--- src/rtl/spi_arbiter.sv ---
// Round-robin arbiter that shares one spi_if master between NREQ requesters.
// Optional WAIT-state watchdog enabled with `define SPI_ARB_TIMEOUT_EN.

`ifndef DATAPATH_W
`define DATAPATH_W 8
`endif

module spi_arbiter #(
  parameter int NREQ      = 2,
  parameter int DATA_W    = `DATAPATH_W,
  parameter int TIMEOUT   = 64,
  parameter int TIMEOUT_W = $clog2(TIMEOUT + 1)
) (
  input  logic                     clk,
  input  logic                     rst,
  input  logic [NREQ-1:0]          req_valid_in,
  input  logic [NREQ-1:0]          req_write_in,
  input  logic [NREQ*DATA_W-1:0]   req_wdata_in,
  output logic [NREQ-1:0]          gnt_out,
  output logic [NREQ-1:0]          rsp_done_out,
  output logic [DATA_W-1:0]        rsp_rdata_out,
  output logic                     rsp_err_out,
  output logic                     busy_out,
  output logic                     spi_send_out,
  output logic                     spi_read_out,
  output logic [DATA_W-1:0]        spi_data_out,
  input  logic                     spi_ready_in,
  input  logic [DATA_W-1:0]        spi_rdata_in,
  output logic                     spi_abort_out
);

  localparam int IDX_W = $clog2(NREQ);

  typedef enum logic [1:0] {
    IDLE  = 2'd0,
    ISSUE = 2'd1,
    WAIT  = 2'd2,
    DONE  = 2'd3
  } state_e;

  state_e            state_q;
  logic [IDX_W-1:0]  idx_q;
  logic [IDX_W-1:0]  last_gnt_q;
  logic              write_q;
  logic [NREQ-1:0]   gnt_q;
  logic [NREQ-1:0]   done_q;
  logic              send_q;
  logic              read_q;
  logic [DATA_W-1:0] data_q;
  logic [DATA_W-1:0] rdata_q;
`ifdef SPI_ARB_TIMEOUT_EN
  logic [TIMEOUT_W-1:0] cnt_q;
  logic                 err_q;
  logic                 abort_q;
`endif

  logic              pick_valid_d;
  logic [IDX_W-1:0]  pick_idx_d;
  logic [IDX_W-1:0]  cand_idx;
  logic              pick_write_d;
  logic [DATA_W-1:0] pick_wdata_d;
  logic [NREQ-1:0]   pick_onehot_d;

  // Scan from last_gnt+1 upward; iterating from the far end lets the nearest
  // candidate overwrite the others, so the lowest offset wins.
  always_comb begin
    pick_valid_d = 1'b0;
    pick_idx_d   = last_gnt_q;
    cand_idx     = '0;
    for (int k = NREQ; k >= 1; k--) begin
      if (int'(last_gnt_q) + k >= NREQ) begin
        cand_idx = IDX_W'(int'(last_gnt_q) + k - NREQ);
      end else begin
        cand_idx = IDX_W'(int'(last_gnt_q) + k);
      end
      if (req_valid_in[cand_idx]) begin
        pick_valid_d = 1'b1;
        pick_idx_d   = cand_idx;
      end
    end
    pick_write_d  = req_write_in[pick_idx_d];
    pick_wdata_d  = req_wdata_in[pick_idx_d*DATA_W +: DATA_W];
    pick_onehot_d = NREQ'(1) << pick_idx_d;
  end

  always_ff @(posedge clk or negedge rst) begin
    if (!rst) begin
      state_q    <= IDLE;
      idx_q      <= '0;
      last_gnt_q <= IDX_W'(NREQ - 1);
      write_q    <= 1'b0;
      gnt_q      <= '0;
      done_q     <= '0;
      send_q     <= 1'b0;
      read_q     <= 1'b0;
      data_q     <= '0;
      rdata_q    <= '0;
`ifdef SPI_ARB_TIMEOUT_EN
      cnt_q      <= '0;
      err_q      <= 1'b0;
      abort_q    <= 1'b0;
`endif
    end else begin
      case (state_q)
        IDLE: begin
          if (pick_valid_d) begin
            state_q <= ISSUE;
            idx_q   <= pick_idx_d;
            write_q <= pick_write_d;
            data_q  <= pick_wdata_d;
            gnt_q   <= pick_onehot_d;
            send_q  <= pick_write_d;
            read_q  <= ~pick_write_d;
          end
        end
        ISSUE: begin
          state_q <= WAIT;
          send_q  <= 1'b0;
`ifdef SPI_ARB_TIMEOUT_EN
          cnt_q   <= '0;
`endif
        end
        WAIT: begin
          if (spi_ready_in) begin
            state_q <= DONE;
            read_q  <= 1'b0;
            done_q  <= gnt_q;
            rdata_q <= write_q ? '0 : spi_rdata_in;
`ifdef SPI_ARB_TIMEOUT_EN
          end else if (cnt_q == TIMEOUT_W'(TIMEOUT - 1)) begin
            // Ready has priority above; only a true stall reaches here.
            state_q <= DONE;
            read_q  <= 1'b0;
            done_q  <= gnt_q;
            rdata_q <= '0;
            err_q   <= 1'b1;
            abort_q <= 1'b1;
          end else begin
            cnt_q   <= cnt_q + 1'b1;
`endif
          end
        end
        DONE: begin
          state_q    <= IDLE;
          last_gnt_q <= idx_q;
          gnt_q      <= '0;
          done_q     <= '0;
`ifdef SPI_ARB_TIMEOUT_EN
          err_q      <= 1'b0;
          abort_q    <= 1'b0;
`endif
        end
        default: begin
          state_q <= IDLE;
          gnt_q   <= '0;
          done_q  <= '0;
          send_q  <= 1'b0;
          read_q  <= 1'b0;
        end
      endcase
    end
  end

  assign gnt_out       = gnt_q;
  assign rsp_done_out  = done_q;
  assign rsp_rdata_out = rdata_q;
  assign busy_out      = (state_q != IDLE);
  assign spi_send_out  = send_q;
  assign spi_read_out  = read_q;
  assign spi_data_out  = data_q;
`ifdef SPI_ARB_TIMEOUT_EN
  assign rsp_err_out   = err_q;
  assign spi_abort_out = abort_q;
`else
  assign rsp_err_out   = 1'b0;
  assign spi_abort_out = 1'b0;
`endif

endmodule

--- config.mk ---
export PLATFORM = ihp-sg13g2
export DESIGN_NAME = spi_arbiter
export DESIGN_NICKNAME = d
export VERILOG_FILES = /design/src/rtl/spi_arbiter.sv
export SDC_FILE = /design/constraint.sdc
export NUM_CORES = 1
export LEC_CHECK = 0
export BUFFER_PORTS_ARGS = -buffer_cell sg13g2_buf_4
export CAP_MARGIN = 15
export CELL_PAD_IN_SITES_DETAIL_PLACEMENT = 1
export CELL_PAD_IN_SITES_GLOBAL_PLACEMENT = 1
export CORE_MARGIN = 35
export CORE_UTILIZATION = 25
export CTS_BUF_LIST = sg13g2_buf_2
export DETAILED_ROUTE_END_ITERATION = 7
export PLACE_DENSITY_LB_ADDON = 0.1
export SYNTH_ARGS = -nofsm -noshare
export SYNTH_HDL_FRONTEND = slang
export SYNTH_SLANG_ARGS = --single-unit
--- constraint.sdc ---
create_clock -name clk -period 1.1 [get_ports clk]
set_clock_uncertainty 0.05 [all_clocks]
set_input_delay 0.055 -clock clk [delete_from_list [all_inputs] [get_ports clk]]
set_output_delay 0.055 -clock clk [all_outputs]
set_load 0.02 [all_outputs]
== After elaboration in Yosys (flattened, before gate mapping) ==
Index checks and enable logic that the tools add are counted.
Cells by class
  add/subtract/negate cells: 4
  order comparisons: 5
  eq/ne operators: 5
  shift operators: 2
  muxes and demuxes: 25
  bitwise gates (word level): 1
  reduce and logical (&&, ||, !) cells: 13
Operators by type and width (count)
  indexed part select 16 x 5 -> 8 bit: 1
  2-to-1 mux 1 bit: 15
  AND reduction 2 bit: 6
  nonzero test 2 bit: 5
  2-to-1 mux 2 bit: 4
  2-to-1 mux 8 bit: 1
  case mux 2 bit (2 select lines): 2
  case mux 2 bit (4 select lines): 1
  < comparator 1 x 2 -> 1 bit, second input constant: 3
  == test 2 bit, second input constant: 2
  != test 2 bit, second input constant: 2
  case mux 1 bit (2 select lines): 2
  adder 1 x 2 -> 3 bit, second input constant: 1
  >= comparator 3 x 2 -> 1 bit, second input constant: 1
  AND reduction 3 bit: 1
  adder 1 x 1 -> 2 bit, second input constant: 1
  == test 2 x 1 -> 1 bit, second input constant: 1
  >= comparator 2 bit, second input constant: 1
  logical NOT 2 bit: 1
  left shift 1 x 1 -> 2 bit, first input constant: 1
  subtractor 1 bit, second input constant: 2
  inverter 1 bit: 1
Word-level totals
  register bits after elaboration: 27
  output and inout port bits: 25

== Longest topological paths before layout ==
  word-level depth: 12
  gate-level depth with buffers: 6
  gate-level depth less buffers: 4

== Worst setup path before layout ==
Ideal clock, no wire load.
  kind: register -> register
  from: reg state_q[0]
  to: reg data_q[0] (netlist: spi_data_out[0])
  library setup time: 0.122 ns
  arrival time: 0.812 ns
  slack: 0.116 ns
  cell stages (with the launch flop): 6
  buffers on the path: 1
  clock period less this slack: 0.984 ns
  cells stage by stage: dfrbpq_1 -> or2_1 -> or2_1 -> buf_4 -> inv_4 -> mux2_1
Between the ends
  longest elaborated chain between the ends: 2
RTL lines
  start: declaration: line 41  | state_e state_q;
  start signal: assignment: line 88  | state_q <= IDLE;
  start signal: assignment: line 107  | state_q <= ISSUE;
  start signal: assignment: line 117  | state_q <= WAIT;
  logical NOT 2 bit: line 104  | case (state_q)
  AND reduction 2 bit (no line)
  end signal: assignment: line 110  | data_q <= pick_wdata_d;
  end: declaration: line 49  | logic [DATA_W-1:0] data_q;
Every way passes these cells.
A chain may end at the register's enable or synchronous reset.

== Worst setup path in the final report ==
  from: reg state_q[1]
  to: reg idx_q
Between the ends
  longest elaborated chain between the ends: 2
RTL lines
  logical NOT 2 bit: line 104
  AND reduction 2 bit (no line)
  end signal: assignment: line 108  | idx_q <= pick_idx_d;
  end: declaration: line 42  | logic [IDX_W-1:0] idx_q;
Every way passes these cells.

==> run metrics <==
outcome complete, no violations; DRC 0; sequential-to-total area share from yosys stat 59.3%; Max Cap Viol 0; total CTS buffers 5; initial DRC count 24; drt total wl 5940 um; Final HPWL DP 4960 um; Synth area leaders dfrbpq_1 (59%), mux2_1 (13%), o21ai_1 (6.5%); Rows 24; Port Buf Inserts 53; final max-slew violation count 0; Starting Density 26.1%; DR pass1 iterations 3; CTS tree done; flops & latches, synth 27; vias in the first global route between 1000 and 1500; Slew HR slightly above 90%; CTS clk-pin slew, worst paths 0.08 ns; clk root buf buf_2; vias per cell 5.40; Final Hold Fails 0; Switching Share 26.7%; synth warn 1; total number of vias 989; CP endpoint kind register; ratio of cells with drive above 1 in the final layout a little over a third; maximum VDD drop 5050 uV; Hold Path Depth 3; ant diodes 0; hold crit path type input port to register; Synth top area share 59.3%; initial antenna violation count 0; CP required 1.15 ns; period utilization 91.3%; Post-Layout Cell Count ~180; die width roughly 160 um; Area Overhead vs Synth 46.1%; Synth Area per Inst 20.6 um^2; clock sinks 27; Least-Margin Pin Slew 0.224 ns; GPL Wtd Cong 0.514; crit path DAT 1.05 ns; io pins 56; first-pass GRT wire length between 8000 and 9000 um; power per cell area 1210 nW/um^2; Sequential Power Share between 50% and 60%; DR WL/cell 32.5 um; Synth cell types 21; Mapped Cells roughly 110; largest net degree at the start of global routing 9; top_reg_cell synth dfrbpq_1; CTS Buffer Depth 2; cells on worst reg2reg path 4; Overall Global Routing Usage 3.09%; total negative setup slack 0 ns; synth cell count leaders dfrbpq_1 (27), mux2_1 (16), o21ai_1 (16); LEAKAGE 0.342 uW; # setup viols final 0; Yosys top cell by area dfrbpq_1; Int Power 2890 uW; Worst-Skew Late Latency around 0.20 ns; DIE HEIGHT 164 um; routed wl Metal3 2740 um; Critical Path Fanout Max 8; die area ~27000 um^2; Tmin final 1.00 ns; cell area after synthesis approximately 2200 um^2; f_max 996 MHz; RSZ-0062 raised after global routing false; Metal4 routed WL between 10 and 15 um; Clock power frac 7.4%; Worst setup SP type register; dpl cells 166; most frequent cell after synthesis dfrbpq_1; Routed Antenna Nets 0; nets@finish ~220; CP Class register to register; # Taps 0; Net Sw Power 1050 uW; Congestion Overflow GR 0; max-fanout violation count 0; total core area 8530 um^2; Comb pwr share roughly two fifths; H-tree levels 2; wl on Metal2 3190 um
cell families (layout without fill, tap and decap cells):
logic type	Yosys count	after routing	share of synthesized area [%]
xor+xnor	1	1	0.651
mux	19	19	15.7
flops	27	27	59.3
compound gates	19	19	8.05
simple gates	31	31	11.6
buf+inv	10	84	4.39
other cells	1	2	0.325
power groups by stage:
stage / sequential, uW / combinational [uW] / clock [uW]
2_1_floorplan: 2280 / 672 / 0
3_3_place_gp: 2120 / 1550 / 0
3_5_place_dp: 2130 / 1570 / 0
4_1_cts: 2100 / 1600 / 317
5_1_grt: 2130 / 1700 / 354
6_report: 2090 / 1560 / 291
sequential cells by signal, summed over array words and instances, names as in the netlist:
register,cells
idx_q,1
spi_send_out,1
spi_data_out,8
spi_read_out,1
last_gnt_q,1
gnt_out,2
rsp_rdata_out,8
rsp_done_out,2
write_q,1
state_q,2
area by class of cell:
cell class,count,area (um^2)
Multi-Input combinational cell,70,802
Tie cell,2,14.5
Fill cell,578,5280
Timing Repair Buffer,74,1040
Inverter,4,27.2
Clock buffer,5,45.4
Clock inverter,1,5.44
Sequential cell,27,1320
stage by stage:
step	hold slack [ns]	total power [uW]	worst slack (ns)	cell area, um^2	util [%]
2_1_floorplan	0.102	2950	0.116	2240	-
3_3_place_gp	0.183	3670	0.0379	3040	35.6
3_5_place_dp	0.185	3700	0.00693	3040	35.6
4_1_cts	0.0502	4020	0.0329	3260	38.1
5_1_grt	0.0405	4180	0.0241	3260	38.2
6_report	0.0639	3940	0.0958	3260	38.2
final timing paths:
| path | from | endpoint | slack, ns |
|---|---|---|---|
| worst max-delay path | state_q[1] | idx_q | 0.1 |
| worst min-delay path | req_write_in[1] | spi_read_out | 0.06 |
| worst max register to register | state_q[1] | idx_q | 0.1 |
| worst min register to register | rsp_rdata_out[3] | rsp_rdata_out[3] | 0.25 |
| max in group asynchronous | rst | rsp_rdata_out[0] | 0.34 |
| min in group asynchronous | rst | gnt_out[0] | 0.38 |
critical path, stage by stage (launching register included):
cell and delay, ns:
dfrbpq_2 0.24, or2_1 0.10, or2_1 0.11, buf_1 0.18, mux2_2 0.21
layer usage:
metal	GRT usage [%]	vias up	part of all wire, %
Metal1	-	534	-
Metal5	0	-	0
Metal3	5.13	4	46
Metal4	0	0	0.24
Metal2	7.45	451	54
cells in the final DEF, fill, tap and decap left out:
cell type	instances
buf_1	9
o21ai_1	16
mux2_2	3
inv_1	4
nor3_1	1
a22oi_1	2
nand2_1	12
buf_4	53
xor2_1	1
dfrbpq_1	26
dfrbpq_2	1
inv_4	1
a21o_1	1
buf_8	2
buf_2	6
nor2_1	1
nand2b_1	11
and2_1	1
tielo	2
or2_1	2
nand3_1	3
mux2_1	16
dlygate4sd3_1	9
repair_timing:
action                                  in CTS  in global routing
resized for setup                            0                  1
hold buffers                                 9                  0
pin swaps                                    1                  0
hold endpoints to repair                    12                  0
endpoints found under the setup margin       1                  6
setup buffers                                2                  0
No activity file was read; power rests on OpenSTA's default activity.
